--- src/rtl/conv3x3_window_mac.sv ---
`default_nettype none
// ============================================================================
//  Module   : conv3x3_window_mac
//  Purpose  : Programmable signed 3x3 convolution over a streamed pixel
//             window. The result is arithmetically shifted right, clamped to
//             an unsigned pixel, and emitted only for windows that lie fully
//             inside the image.
//  Ports    : CLK, CLR       - clock, synchronous active-high reset
//             R00..R22       - window taps (row 0 oldest, column 2 newest)
//             Valid_IN       - window strobe
//             Coef_WE/Addr/Data - coefficient bank write port (0..8 row-major)
//             Out, Valid_OUT - filtered pixel and its qualifier (latency 3)
//             Frame_Done     - pulse with the last interior output of a frame
//  Revision : 1.0  initial release
// ============================================================================
module conv3x3_window_mac #(
  parameter int IMG_Width  = 5,
  parameter int IMG_Height = 5,
  parameter int Datawidth  = 8,
  parameter int CoefWidth  = 8,
  parameter int Shift      = 4
) (
  input  logic                 CLK,
  input  logic                 CLR,
  input  logic [Datawidth-1:0] R00,
  input  logic [Datawidth-1:0] R01,
  input  logic [Datawidth-1:0] R02,
  input  logic [Datawidth-1:0] R10,
  input  logic [Datawidth-1:0] R11,
  input  logic [Datawidth-1:0] R12,
  input  logic [Datawidth-1:0] R20,
  input  logic [Datawidth-1:0] R21,
  input  logic [Datawidth-1:0] R22,
  input  logic                 Valid_IN,
  input  logic                 Coef_WE,
  input  logic [3:0]           Coef_Addr,
  input  logic [CoefWidth-1:0] Coef_Data,
  output logic [Datawidth-1:0] Out,
  output logic                 Valid_OUT,
  output logic                 Frame_Done
);

  localparam int PROD_W = Datawidth + 1 + CoefWidth;
  localparam int ROW_W  = PROD_W + 2;
  localparam int SUM_W  = Datawidth + CoefWidth + 5;
  localparam int COL_W  = $clog2(IMG_Width);
  localparam int ROW_W_CNT = $clog2(IMG_Height);
  localparam logic [COL_W-1:0]     COL_LAST = COL_W'(IMG_Width - 1);
  localparam logic [ROW_W_CNT-1:0] ROW_LAST = ROW_W_CNT'(IMG_Height - 1);
  localparam logic [CoefWidth-1:0] K_IDENT  = CoefWidth'(1 << Shift);

  // Coefficient bank, row-major K00..K22.
  logic signed [CoefWidth-1:0] r_coef [9];

  always_ff @(posedge CLK) begin
    if (CLR) begin
      for (int k = 0; k < 9; k++) begin
        r_coef[k] <= (k == 4) ? K_IDENT : '0;
      end
    end else if (Coef_WE && (Coef_Addr <= 4'd8)) begin
      r_coef[Coef_Addr] <= Coef_Data;
    end
  end

  // Raster position of R22 for the window currently on the inputs.
  logic [COL_W-1:0]     r_col;
  logic [ROW_W_CNT-1:0] r_row;
  logic                 w_interior;
  logic                 w_last;

  assign w_interior = (r_row >= ROW_W_CNT'(2)) && (r_col >= COL_W'(2));
  assign w_last     = (r_row == ROW_LAST) && (r_col == COL_LAST);

  always_ff @(posedge CLK) begin
    if (CLR) begin
      r_col <= '0;
      r_row <= '0;
    end else if (Valid_IN) begin
      if (r_col == COL_LAST) begin
        r_col <= '0;
        r_row <= (r_row == ROW_LAST) ? '0 : r_row + 1'b1;
      end else begin
        r_col <= r_col + 1'b1;
      end
    end
  end

  // S1: products. Taps are zero-extended so they stay non-negative; the
  // product uses the coefficient register as it stands before this edge,
  // so a same-cycle write only affects later windows.
  logic [Datawidth-1:0]     w_tap  [9];
  logic signed [PROD_W-1:0] w_prod [9];
  logic signed [PROD_W-1:0] r_prod [9];

  assign w_tap[0] = R00;
  assign w_tap[1] = R01;
  assign w_tap[2] = R02;
  assign w_tap[3] = R10;
  assign w_tap[4] = R11;
  assign w_tap[5] = R12;
  assign w_tap[6] = R20;
  assign w_tap[7] = R21;
  assign w_tap[8] = R22;

  genvar gk;
  generate
    for (gk = 0; gk < 9; gk++) begin : g_prod
      assign w_prod[gk] = $signed({{CoefWidth{1'b0}}, w_tap[gk]}) *
                          $signed({{(Datawidth+1){r_coef[gk][CoefWidth-1]}}, r_coef[gk]});
    end
  endgenerate

  // S2: per-row partial sums.
  logic signed [ROW_W-1:0] w_row_sum [3];
  logic signed [ROW_W-1:0] r_row_sum [3];

  generate
    for (gk = 0; gk < 3; gk++) begin : g_rows
      assign w_row_sum[gk] =
          $signed({{2{r_prod[3*gk][PROD_W-1]}},   r_prod[3*gk]})   +
          $signed({{2{r_prod[3*gk+1][PROD_W-1]}}, r_prod[3*gk+1]}) +
          $signed({{2{r_prod[3*gk+2][PROD_W-1]}}, r_prod[3*gk+2]});
    end
  endgenerate

  // S3: total sum; the output register applies shift and clamp.
  logic signed [SUM_W-1:0] w_sum;
  logic signed [SUM_W-1:0] r_sum;
  logic signed [SUM_W-1:0] w_shifted;
  logic [Datawidth-1:0]    w_clamped;

  assign w_sum = $signed({{2{r_row_sum[0][ROW_W-1]}}, r_row_sum[0]}) +
                 $signed({{2{r_row_sum[1][ROW_W-1]}}, r_row_sum[1]}) +
                 $signed({{2{r_row_sum[2][ROW_W-1]}}, r_row_sum[2]});

  assign w_shifted = r_sum >>> Shift;

  always_comb begin
    w_clamped = w_shifted[Datawidth-1:0];
    if (w_shifted[SUM_W-1]) begin
      w_clamped = '0;
    end else if (|w_shifted[SUM_W-2:Datawidth]) begin
      w_clamped = '1;
    end
  end

  // Datapath registers carry no reset; only their valid bits matter.
  always_ff @(posedge CLK) begin
    for (int k = 0; k < 9; k++) begin
      r_prod[k] <= w_prod[k];
    end
    for (int k = 0; k < 3; k++) begin
      r_row_sum[k] <= w_row_sum[k];
    end
    r_sum <= w_sum;
  end

  // Valid / last-window tags travel alongside the data.
  logic r_v1, r_v2, r_v3;
  logic r_l1, r_l2, r_l3;

  always_ff @(posedge CLK) begin
    if (CLR) begin
      r_v1       <= 1'b0;
      r_v2       <= 1'b0;
      r_v3       <= 1'b0;
      r_l1       <= 1'b0;
      r_l2       <= 1'b0;
      r_l3       <= 1'b0;
      Valid_OUT  <= 1'b0;
      Frame_Done <= 1'b0;
      Out        <= '0;
    end else begin
      r_v1       <= Valid_IN & w_interior;
      r_l1       <= Valid_IN & w_interior & w_last;
      r_v2       <= r_v1;
      r_l2       <= r_l1;
      r_v3       <= r_v2;
      r_l3       <= r_l2;
      Valid_OUT  <= r_v3;
      Frame_Done <= r_v3 & r_l3;
      if (r_v3) begin
        Out <= w_clamped;
      end
    end
  end

endmodule
`default_nettype wire

--- config.mk ---
export PLATFORM = ihp-sg13g2
export DESIGN_NAME = conv3x3_window_mac
export DESIGN_NICKNAME = d
export VERILOG_FILES = /design/src/rtl/conv3x3_window_mac.sv
export SDC_FILE = /design/constraint.sdc
export NUM_CORES = 2
export LEC_CHECK = 0
export BUFFER_PORTS_ARGS = -buffer_cell sg13g2_buf_2
export CAP_MARGIN = 20
export CORE_ASPECT_RATIO = 0.8
export CORE_UTILIZATION = 35
export CTS_CLUSTER_DIAMETER = 100
export DETAILED_ROUTE_END_ITERATION = 10
export PLACE_DENSITY = 0.49
export SYNTH_ARGS = -nofsm -noshare
export SYNTH_HDL_FRONTEND = slang
export SYNTH_SLANG_ARGS = --single-unit
--- constraint.sdc ---
create_clock -name CLK -period 4.65 [get_ports CLK]
set_input_delay 0 -clock CLK [delete_from_list [all_inputs] [get_ports CLK]]
set_output_delay 0 -clock CLK [all_outputs]
set_load 0.005 [all_outputs]
--- ihp-sg13g2_excerpts/config.mk ---
# Excerpt of ihp-sg13g2/config.mk
# A value set with ?= is a default, which the design's own settings replace.
export DONT_USE_CELLS += \
sg13g2_lgcp_1 \
sg13g2_sighold \
sg13g2_slgcp_1 \
sg13g2_dfrbp_2
export IO_PLACER_V ?= Metal2
export IO_PLACER_H ?= Metal3
export CORE_MARGIN ?= 17.5
export PLACE_DENSITY ?= 0.65
export MIN_ROUTING_LAYER    ?= Metal2
export MAX_ROUTING_LAYER    ?= Metal5
--- ihp-sg13g2_excerpts/tech.lef ---
# Excerpt of ihp-sg13g2/lef/sg13g2_tech.lef
LAYER Metal1
  TYPE ROUTING ;
  DIRECTION HORIZONTAL ;
  PITCH 0.42 ;
  WIDTH 0.16 ;
END Metal1
LAYER Metal2
  TYPE ROUTING ;
  DIRECTION VERTICAL ;
  PITCH 0.48 ;
  WIDTH 0.20 ;
END Metal2
LAYER Metal3
  TYPE ROUTING ;
  DIRECTION HORIZONTAL ;
  PITCH 0.42 ;
  WIDTH 0.20 ;
END Metal3
LAYER Metal4
  TYPE ROUTING ;
  DIRECTION VERTICAL ;
  PITCH 0.48 ;
  WIDTH 0.20 ;
END Metal4
LAYER Metal5
  TYPE ROUTING ;
  DIRECTION HORIZONTAL ;
  PITCH 0.42 ;
  WIDTH 0.20 ;
END Metal5
# Excerpt of ihp-sg13g2/lef/sg13g2_stdcell.lef
SITE CoreSite
  CLASS CORE ;
  SIZE 0.48 BY 3.78 ;
END CoreSite
--- ihp-sg13g2_excerpts/setRC.tcl ---
# Excerpt of ihp-sg13g2/setRC.tcl
# kohm/um and pF/um, for estimates until the routed wires are extracted.
set_layer_rc -layer Metal2 -resistance 2.53519E-03 -capacitance 1.69121E-04
set_layer_rc -layer Metal3 -resistance 1.54329E-03 -capacitance 1.82832E-04
set_layer_rc -layer Metal4 -resistance 6.31424E-04 -capacitance 1.66454E-04
set_layer_rc -layer Metal5 -resistance 6.84051E-04 -capacitance 8.57431E-05
set_wire_rc -signal -resistance 2.07259E-03 -capacitance 1.73072E-04
set_wire_rc -clock -resistance 2.48603E-03 -capacitance 1.44812E-04
--- ihp-sg13g2_excerpts/cells.lib ---
/* Parts of the Liberty data used for synthesis and timing (excerpt, values as in the source).
   Cells: for some kinds of gate, the type with the most instances after synthesis. It also covers
   part of the worst setup path after layout. Some of that path's arcs have their delay table, with
   only the index points near the path's slews and loads. Of an arc's conditions, only those that
   set its delay on the path are kept. Further tables are examples, with their first few index
   points only. Other cells, attributes and tables are omitted. */
/* ihp-sg13g2/lib/sg13g2_stdcell_typ_1p20V_25C.lib */
library (sg13g2_stdcell_typ_1p20V_25C) {
  delay_model : table_lookup;
  capacitive_load_unit (1,pf);
  leakage_power_unit : "1pW";
  time_unit : "1ns";
  voltage_unit : "1V";
  input_threshold_pct_fall : 50;
  input_threshold_pct_rise : 50;
  nom_temperature : 25;
  nom_voltage : 1.2;
  output_threshold_pct_fall : 50;
  output_threshold_pct_rise : 50;
  slew_lower_threshold_pct_fall : 20;
  slew_lower_threshold_pct_rise : 20;
  slew_upper_threshold_pct_fall : 80;
  slew_upper_threshold_pct_rise : 80;
  operating_conditions (sg13g2_stdcell_typ_1p20V_25C) {
    process : 1;
    temperature : 25;
    voltage : 1.2;
  }
  power_lut_template (POWER_7x7ds1) {
    variable_1 : input_transition_time;
    variable_2 : total_output_net_capacitance;
  }
  lu_table_template (TIMING_DELAY_7x7ds1) {
    variable_1 : input_net_transition;
    variable_2 : total_output_net_capacitance;
  }
  cell (sg13g2_a21o_1) {
    area : 12.7008;
    pin (X) {
      direction : "output";
      function : "((A1*A2)+B1)";
      timing () {
        related_pin : "A2";
        timing_sense : positive_unate;
        timing_type : combinational;
        when : "!B1";
        cell_fall (TIMING_DELAY_7x7ds1) {
          index_1 ("0.0186, 0.0966, 0.174, 0.3294, 0.6408, 1.263");
          index_2 ("0.001, 0.0234, 0.039");
          values ( \
            "0.100553, 0.165033, 0.201213", \
            "0.131804, 0.196942, 0.23306", \
            "0.153553, 0.220067, 0.256482", \
            "0.18601, 0.25557, 0.292401", \
            "0.229472, 0.306266, 0.343796", \
            "0.282862, 0.371853, 0.412092" \
          );
        }
      }
    }
    pin (A1) {
      direction : "input";
      capacitance : 0.00271758;
    }
    pin (A2) {
      direction : "input";
      capacitance : 0.00280734;
    }
    pin (B1) {
      direction : "input";
      capacitance : 0.00263163;
    }
  }
  cell (sg13g2_buf_1) {
    area : 7.2576;
    cell_leakage_power : 110.317;
    pin (X) {
      direction : "output";
      function : "A";
    }
    pin (A) {
      direction : "input";
      capacitance : 0.00226339;
    }
  }
  cell (sg13g2_dfrbpq_1) {
    area : 48.9888;
    pin (Q) {
      direction : "output";
      function : "IQ";
      timing () {
        related_pin : "CLK";
        timing_sense : non_unate;
        timing_type : rising_edge;
        cell_fall (TIMING_DELAY_7x7ds1) {
          index_1 ("0.0186, 0.0966");
          index_2 ("0.001, 0.0234");
          values ( \
            "0.154285, 0.209118", \
            "0.191894, 0.246853" \
          );
        }
      }
    }
    pin (CLK) {
      direction : "input";
      capacitance : 0.00276968;
    }
    pin (D) {
      direction : "input";
      capacitance : 0.00141962;
    }
    pin (RESET_B) {
      direction : "input";
      capacitance : 0.00508666;
    }
    ff (IQ,IQN) {
      clear : "RESET_B'";
      clocked_on : "CLK";
      next_state : "D";
    }
  }
  cell (sg13g2_mux2_1) {
    area : 18.144;
    pin (X) {
      direction : "output";
      function : "(!S*A0)+(S*A1)";
      timing () {
        related_pin : "S";
        timing_sense : negative_unate;
        timing_type : combinational;
        when : "(A0 * !A1)";
        cell_fall (TIMING_DELAY_7x7ds1) {
          index_1 ("0.0186, 0.0966, 0.174");
          index_2 ("0.001, 0.0234");
          values ( \
            "0.138607, 0.204684", \
            "0.171992, 0.237997", \
            "0.193266, 0.259153" \
          );
        }
      }
    }
    pin (A0) {
      direction : "input";
      capacitance : 0.00278055;
    }
    pin (A1) {
      direction : "input";
      capacitance : 0.00288461;
    }
    pin (S) {
      direction : "input";
      capacitance : 0.00505031;
    }
  }
  cell (sg13g2_nand2_1) {
    area : 7.2576;
    cell_leakage_power : 81.2456;
    pin (Y) {
      direction : "output";
      function : "!(A*B)";
      timing () {
        related_pin : "B";
        timing_sense : negative_unate;
        timing_type : combinational;
        cell_fall (TIMING_DELAY_7x7ds1) {
          index_1 ("0.0186, 0.0966");
          index_2 ("0.001, 0.0234, 0.039");
          values ( \
            "0.0350609, 0.128175, 0.191859", \
            "0.0596944, 0.16506, 0.229528" \
          );
        }
      }
      internal_power () {
        related_pin : "B";
        rise_power (POWER_7x7ds1) {
          index_1 ("0.0186, 0.0966, 0.174");
          index_2 ("0.001, 0.0234, 0.039");
          values ( \
            "0.00191815, 0.00206323, 0.00203896", \
            "0.00176814, 0.00192937, 0.00193448", \
            "0.00188254, 0.00186873, 0.00190522" \
          );
        }
      }
    }
    pin (A) {
      direction : "input";
      capacitance : 0.00288593;
    }
    pin (B) {
      direction : "input";
      capacitance : 0.00297812;
    }
  }
  cell (sg13g2_nor2_1) {
    area : 7.2576;
    cell_leakage_power : 82.9235;
    pin (Y) {
      direction : "output";
      function : "!(A+B)";
    }
    pin (A) {
      direction : "input";
      capacitance : 0.00304068;
    }
    pin (B) {
      direction : "input";
      capacitance : 0.00291906;
    }
  }
  cell (sg13g2_o21ai_1) {
    area : 9.072;
    cell_leakage_power : 126.64;
    pin (Y) {
      direction : "output";
      function : "!((A1+A2)*B1)";
      timing () {
        related_pin : "A2";
        timing_sense : negative_unate;
        timing_type : combinational;
        cell_fall (TIMING_DELAY_7x7ds1) {
          index_1 ("0.0186, 0.0966, 0.174");
          index_2 ("0.001, 0.0234, 0.039");
          values ( \
            "0.0393224, 0.133673, 0.19786", \
            "0.0625656, 0.168741, 0.233757", \
            "0.0752713, 0.197652, 0.26575" \
          );
        }
      }
    }
    pin (A1) {
      direction : "input";
      capacitance : 0.00337155;
    }
    pin (A2) {
      direction : "input";
      capacitance : 0.0033406;
    }
    pin (B1) {
      direction : "input";
      capacitance : 0.00320963;
    }
  }
  cell (sg13g2_or3_1) {
    area : 12.7008;
    pin (X) {
      direction : "output";
      function : "(A+B+C)";
      timing () {
        related_pin : "B";
        timing_sense : positive_unate;
        timing_type : combinational;
        cell_rise (TIMING_DELAY_7x7ds1) {
          index_1 ("0.0966, 0.174");
          index_2 ("0.001, 0.0234");
          values ( \
            "0.100845, 0.168181", \
            "0.126526, 0.195142" \
          );
        }
      }
    }
    pin (A) {
      direction : "input";
      capacitance : 0.00259423;
    }
    pin (B) {
      direction : "input";
      capacitance : 0.00252763;
    }
    pin (C) {
      direction : "input";
      capacitance : 0.00240308;
    }
  }
  cell (sg13g2_xnor2_1) {
    area : 14.5152;
    cell_leakage_power : 194.767;
    pin (Y) {
      direction : "output";
      function : "!(A^B)";
      internal_power () {
        related_pin : "B";
        rise_power (POWER_7x7ds1) {
          index_1 ("0.0186, 0.0966, 0.174");
          index_2 ("0.001, 0.0234, 0.039");
          values ( \
            "0.00795466, 0.0079216, 0.00774113", \
            "0.00761747, 0.00777512, 0.00773681", \
            "0.00762305, 0.00778906, 0.00773407" \
          );
        }
      }
    }
    pin (A) {
      direction : "input";
      capacitance : 0.00562179;
    }
    pin (B) {
      direction : "input";
      capacitance : 0.00508831;
    }
  }
}
Word level (Yosys, flattened, before mapping)
Memories as Yosys holds them, arrays and structs flattened.
Index checks and enable logic that the tools add are counted.
{ "totals": {"ramBits": 282, "memories": 3, "latch_bits": 0, "elab_cells": 60, "reg_bits": 43, "inputBits": 88, "rom_bits": 0} }
{ "memory_table": {"columns": ["name", "words", "width", "rd", "rd_clocked_by_memory_dff", "wr", "line_no", "rtl"], "rows": [
  ["r_prod", 9, 17, 9, 0, 9, "93", "logic signed [PROD_W-1:0] r_prod [9];"],
  ["r_coef", 9, 8, 9, 0, 9, "53", "logic signed [CoefWidth-1:0] r_coef [9];"],
  ["r_row_sum", 3, 19, 3, 0, 3, "115", "logic signed [ROW_W-1:0] r_row_sum [3];"]
]} }
{ "op_classes": {"n_div": 0, "n_reduce_logical": 6, "magnitude_cmp": 3, "shift": 0, "eq_ne": 2, "n_addsub": 10, "n_mux": 12, "multipliers": 9, "bitwise_logic": 3} }
{ "ops": {"columns": ["operator", "count"], "rows": [
  ["9-bit by 8-bit multiplier with 17-bit output", 9],
  ["18-bit by 17-bit adder with 19-bit output", 3],
  ["17-bit by 17-bit adder with 18-bit output", 3],
  ["8-bit 2-to-1 mux", 3],
  ["20-bit by 19-bit adder with 21-bit output", 1],
  ["19-bit by 19-bit adder with 20-bit output", 1],
  ["9-bit OR reduction", 1],
  ["8-bit OR reduction", 1],
  ["3-bit by 1-bit adder with 3-bit output (second input constant)", 2],
  ["3-bit == test (second input constant)", 2],
  ["3-bit by 2-bit >= comparator with 1-bit output (second input constant)", 2],
  ["1-bit 2-to-1 mux", 6],
  ["3-bit 2-to-1 mux", 2],
  ["4-bit <= comparator (second input constant)", 1],
  ["4-bit 2-to-1 mux", 1],
  ["1-bit bitwise AND", 3],
  ["1-bit logical AND", 3],
  ["2-bit AND reduction", 1]
]} }

Depth between registers and ports, before layout
{ "depth": {"ltp_word": 7, "mapped_depth": 29} }

Worst setup path before layout
Ideal clock, no wire load.
{ "synth_path": {"path_kind": "reg-to-reg", "from": "memory r_prod[0][20] (netlist name)", "to": "memory r_row_sum[0][17] (netlist name)", "arrival_ns": 2.891, "setup_ns": 0.116, "path_stages_with_launch": 25, "setup_slack_ns": 1.643, "path_cell_list": "dfrbpq_1 xor2_1 xnor2_1 a21o_1 nand3_1 buf_4 and4_2 or4_1 a22oi_1 buf_2 and3_1 buf_2 nor3_1 a221oi_1 or4_1 nand3_1 a221oi_1 nor2_2 nor4_1 a22oi_1 a21oi_2 buf_8 a21oi_2 nor3_2 or3_1"} }
{ "synth_lines": {"columns": ["element", "line_no"], "rows": [
  ["start: declaration", "93"],
  ["end: declaration", "115"]
]} }

Cells and area after synthesis, for the excerpt's cell types
{ "synth_cell_usage": {"columns": ["cell_type", "count", "total_area_um2"], "rows": [
  ["nand2_1", 914, 6633.4],
  ["xnor2_1", 757, 10988.0],
  ["o21ai_1", 625, 5670.0],
  ["buf_1", 576, 4180.4],
  ["nor2_1", 409, 2968.4],
  ["dfrbpq_1", 312, 15284.5],
  ["a21o_1", 140, 1778.1],
  ["mux2_1", 77, 1397.1],
  ["or3_1", 12, 152.4],
  ["other types (27)", 2187, 21940.7],
  ["total", 6009, 70993.0]
]} }

Slew, load and delay along the final worst setup path
Loads are pin plus wire capacitance. Wire resistance can move a delay away from a plain table lookup.
{ "layout_path_start": {"path_kind": "reg-to-reg", "launch_clk_at_ns": 0.2861} }
{ "layout_arcs": {"columns": ["cell_type", "pins", "edge_in_out", "wire_delay_in_ns", "in_slew_ns", "load_pF", "arc_delay_ns"], "rows": [
  ["dfrbpq_1", "CLK -> Q", "rise -> fall", 0.0000, 0.0247, 0.0141, 0.1893],
  ["o21ai_1", "A1 -> Y", "fall -> rise", 0.0002, 0.0515, 0.0169, 0.1911],
  ["nand4_1", "D -> Y", "rise -> fall", 0.0001, 0.1954, 0.0331, 0.3959],
  ["a21o_1", "A2 -> X", "fall -> fall", 0.0006, 0.3842, 0.0084, 0.2170],
  ["a21o_1", "A2 -> X", "fall -> fall", 0.0001, 0.0481, 0.0046, 0.1228],
  ["a221oi_1", "B1 -> Y", "fall -> rise", 0.0000, 0.0315, 0.0066, 0.1504],
  ["or3_1", "B -> X", "rise -> rise", 0.0000, 0.1532, 0.0040, 0.1286],
  ["o21ai_1", "A2 -> Y", "rise -> fall", 0.0000, 0.0313, 0.0151, 0.1035],
  ["a21oi_1", "A1 -> Y", "fall -> rise", 0.0002, 0.1132, 0.0117, 0.1432],
  ["o21ai_1", "A1 -> Y", "rise -> fall", 0.0000, 0.1293, 0.0112, 0.1298],
  ["nor3_1", "C -> Y", "fall -> rise", 0.0001, 0.0910, 0.0042, 0.1076],
  ["o21ai_1", "A2 -> Y", "rise -> fall", 0.0000, 0.0998, 0.0052, 0.0831],
  ["a221oi_1", "A2 -> Y", "fall -> rise", 0.0000, 0.0546, 0.0290, 0.3819],
  ["nand2_1", "A -> Y", "rise -> fall", 0.0005, 0.4148, 0.0139, 0.1995],
  ["a221oi_1", "A1 -> Y", "fall -> rise", 0.0001, 0.1592, 0.0228, 0.3511],
  ["and2_1", "A -> X", "rise -> rise", 0.0003, 0.3389, 0.0128, 0.1894],
  ["nand2_1", "B -> Y", "rise -> fall", 0.0001, 0.0698, 0.0033, 0.0618],
  ["nand3_1", "C -> Y", "fall -> rise", 0.0000, 0.0570, 0.0349, 0.1496],
  ["mux2_1", "S -> X", "rise -> fall", 0.0004, 0.1583, 0.0031, 0.1951],
  ["a221oi_1", "C1 -> Y", "fall -> rise", 0.0000, 0.0364, 0.0024, 0.0779]
]} }
{ "layout_path_end": {"arrival_ns": 3.8576, "t_required_ns": 4.8030, "setup_slack_ns": 0.9454} }

==> results_dict.tcl <==
set metrics [dict create \
    status "complete, no violations" \
    cts_root_buf "buf_16" \
    coreArea_mm2 0.202 \
    ys_warn_count 3 \
    nNetsFinal 6175 \
    grt_pass1_vias 36500 \
    crit_path_cell_trace "o21ai_1 > nand4_1 > a21o_1 > a21o_1 > a221oi_1 > or3_1 > o21ai_1 > a21oi_1 > o21ai_1 > nor3_1 > o21ai_1 > a221oi_1 > nand2_1 > a221oi_1 > and2_1 > nand2_1 > nand3_1 > mux2_1 > a221oi_1" \
    cp_data_required_time_ns 4.80 \
    clkTransAtPathRegs_ns 0.03 \
    antenna_found_initial 3 \
    clock_latency_ns 0.29 \
    multiInputGateArea_mm2 0.0496 \
    dieHeight_um 438 \
    synth_largest_area_cell "dfrbpq_1" \
    ff2ff_path_depth 19 \
    postCtsSetupBuffers 0 \
    crit_type "reg2reg" \
    p_leak_uw 8.22 \
    synth_cell_type_count 36 \
    syn_area_mm2 0.0710 \
    area_delta_synth_final_pct 4.22 \
    swShare_pct 21.5 \
    synth_top_area_share_pct 21.5 \
    post_drt_wl_per_cell_um 23.8 \
    hold_path_class "in2reg" \
    layout_setup_ws_ns 0.945 \
    clock_skew_ns 0.00988 \
    avgSynthCellArea_um2 11.8 \
    synth_compound_area_share_pct 18.5 \
    numCtsBuffers 52 \
    maxCapViolations 0 \
    ys.flop_type "dfrbpq_1" \
    final_layout_size_suffix_gt1_share_pct 2.92 \
    start_kind "flop" \
    synth_common_cells "914 x nand2_1, 757 x xnor2_1, 625 x o21ai_1" \
    ios 98 \
    crit_path_top_delay_cell "nand4_1" \
    drv_fanout 0 \
    cts_tree "done" \
    grt_pass1_wl_mm 228 \
    ant_nets 0 \
    critPathMaxStageDelay_ns 0.40 \
    synth_xor_area_share_pct 21.1 \
    report.final.slew_viol_count 0 \
    powerDensity_mw_per_mm2 106 \
    cts.sinks 312 \
    place_congestion 0.474 \
    fmax_ghz 0.270 \
    post-dp-hpwl_mm 119 \
    hold_viol_final 0 \
    synth_mux_area_share_pct 1.97 \
    synth_seq_cells 312 \
    portBuffers 97 \
    vias 36000 \
    p_int_uw 6170 \
    yosysMostFrequentCell "nand2_1" \
    crit_arrival_ns 3.86 \
    synthSimpleGateAreaFrac_pct 28.2 \
    die_w_um 539 \
    combPwrFrac_pct 13.6 \
    final_util_pct 36.7 \
    h-tree-depth 3 \
    ir_drop_uv 7460 \
    fillers 13400 \
    num_rows 106 \
    power.switching_uw 1700 \
    total_power_uw 7870 \
    pre_cts_slack_ns 1.02 \
    routed_wl_mm 145 \
    cts_hold_repair.buffers 14 \
    relSlewSlack_pct 72.4 \
    track_usage_pct 7.84 \
    fin_setup_tns_ns 0 \
    synthTopCellsByArea "dfrbpq_1 22%, xnor2_1 15%, nand2_1 9.3%" \
    fin_crit_sh_pct 79.7 \
    ys_seq_area_share_pct 21.5 \
    tap_cells 0 \
    grt_max_degree 9 \
    tightest_slew_ns 0.692 \
    worstSetupEndpointType "flop" \
    p_clk_share_pct 36.1 \
    grt-ovfl-total 0 \
    die-area_mm2 0.236 \
    start_util_pct 35.2 \
    drt_iter0_drc 1518 \
    rsz0062_at_grt "false" \
    hold_path_depth 5 \
    p_seq_share_pct 50.3 \
    cts.repair.resized 0 \
    fin_crit_ns 3.70 \
    drt_first_pass_iters 5 \
    path_max_fanout 8 \
    synth_comb_area_leader "simple AND/OR/NAND/NOR gates" \
    setup_viol 0 \
    vias_per_cell 5.89 \
    register_area_mm2 0.0153 \
    clk_path_buf_depth 3 \
    drc 0 \
    syn_inst 6009 \
]
-- flip-flops by register name, indices dropped and copies added, names as in the netlist --
name,count
Valid_OUT,1
r_v1,1
r_row,3
r_l3,1
r_l2,1
r_col,3
Out,8
r_v3,1
r_prod,144
r_coef,72
r_row_sum,57
r_sum,17
r_l1,1
Frame_Done,1
r_v2,1
-- logic make-up (layout without fill, tap and decap cells) --
| family | after synthesis | in the layout |
|---|---|---|
| xor gates and xnor gates | 1033 | 1033 |
| muxes | 77 | 77 |
| DFF | 312 | 312 |
| buffers and inverters | 847 | 627 |
| and+or+nand+nor | 2420 | 2420 |
| AOI/OAI and AO/OA | 1319 | 1319 |
| other | 1 | 314 |
-- cells in the final DEF (no fill, tap or decap), types with 97 or more instances in the layout --
cell type	instances
a21o_1	140
a21oi_1	318
a22oi_1	167
and2_1	220
buf_1	278
buf_2	97
dfrbpq_1	312
inv_1	172
nand2_1	914
nand2b_1	231
nand3_1	108
nor2_1	409
nor2b_1	125
nor3_1	104
o21ai_1	625
or2_1	148
tiehi	312
xnor2_1	757
xor2_1	276
-- power by group through the flow --
stage | sequential (µW) | combinational [µW] | clock [µW]
after floorplan | 3910 | 899 | 0
after global placement | 4000 | 1060 | 0
after detailed placement | 3990 | 1060 | 0
after CTS | 3970 | 1080 | 2880
after global routing | 3980 | 1210 | 3000
final | 3960 | 1070 | 2840
-- worst paths after layout --
kind,slack [ns],start,endpoint
worst max-delay path,0.95,r_row_sum[0][23],r_sum[19]
worst min-delay path,0.08,Coef_Addr[0],r_coef[2][1]
worst min register to register,0.25,r_l2,r_l3
worst max register to register,0.95,r_row_sum[0][23],r_sum[19]
-- worst max-delay path: cells and delay by family, from the launching register on --
kind | cells | cell delay [ns]
multiplexers | 1 | 0.20
flip-flops | 1 | 0.19
AND/OR/NAND/NOR | 7 | 1.24
AO/OA/AOI/OAI | 11 | 1.94
-- layout make-up --
cell class | count | share of cell area [%]
repair buffers | 389 | 4.22
flip-flops and latches | 312 | 20.7
tie cells | 312 | 3.06
inverters | 171 | 1.26
multi-input cells | 4849 | 67.0
diodes | 2 | 0.0147
clock buffers | 61 | 3.71
clock inverters | 6 | 0.0588
-- layer usage --
metal	global-route usage, %	up-vias	wire length, µm
Metal1	-	19600	-
Metal2	16.0	16000	67500
Metal3	15.2	383	76000
Metal4	0	6	1730
Metal5	0	-	15
-- through the flow --
step	area, µm²	std cells	hold WS [ns]
3_3_place_gp	71000	6019	0.212
5_1_grt	74000	6101	0.0479
4_1_cts	74000	6100	0.0137
2_1_floorplan	73300	6320	0.155
6_report	74000	6102	0.0798
3_5_place_dp	71000	6019	0.212
(Power assumes the default switching activity.)
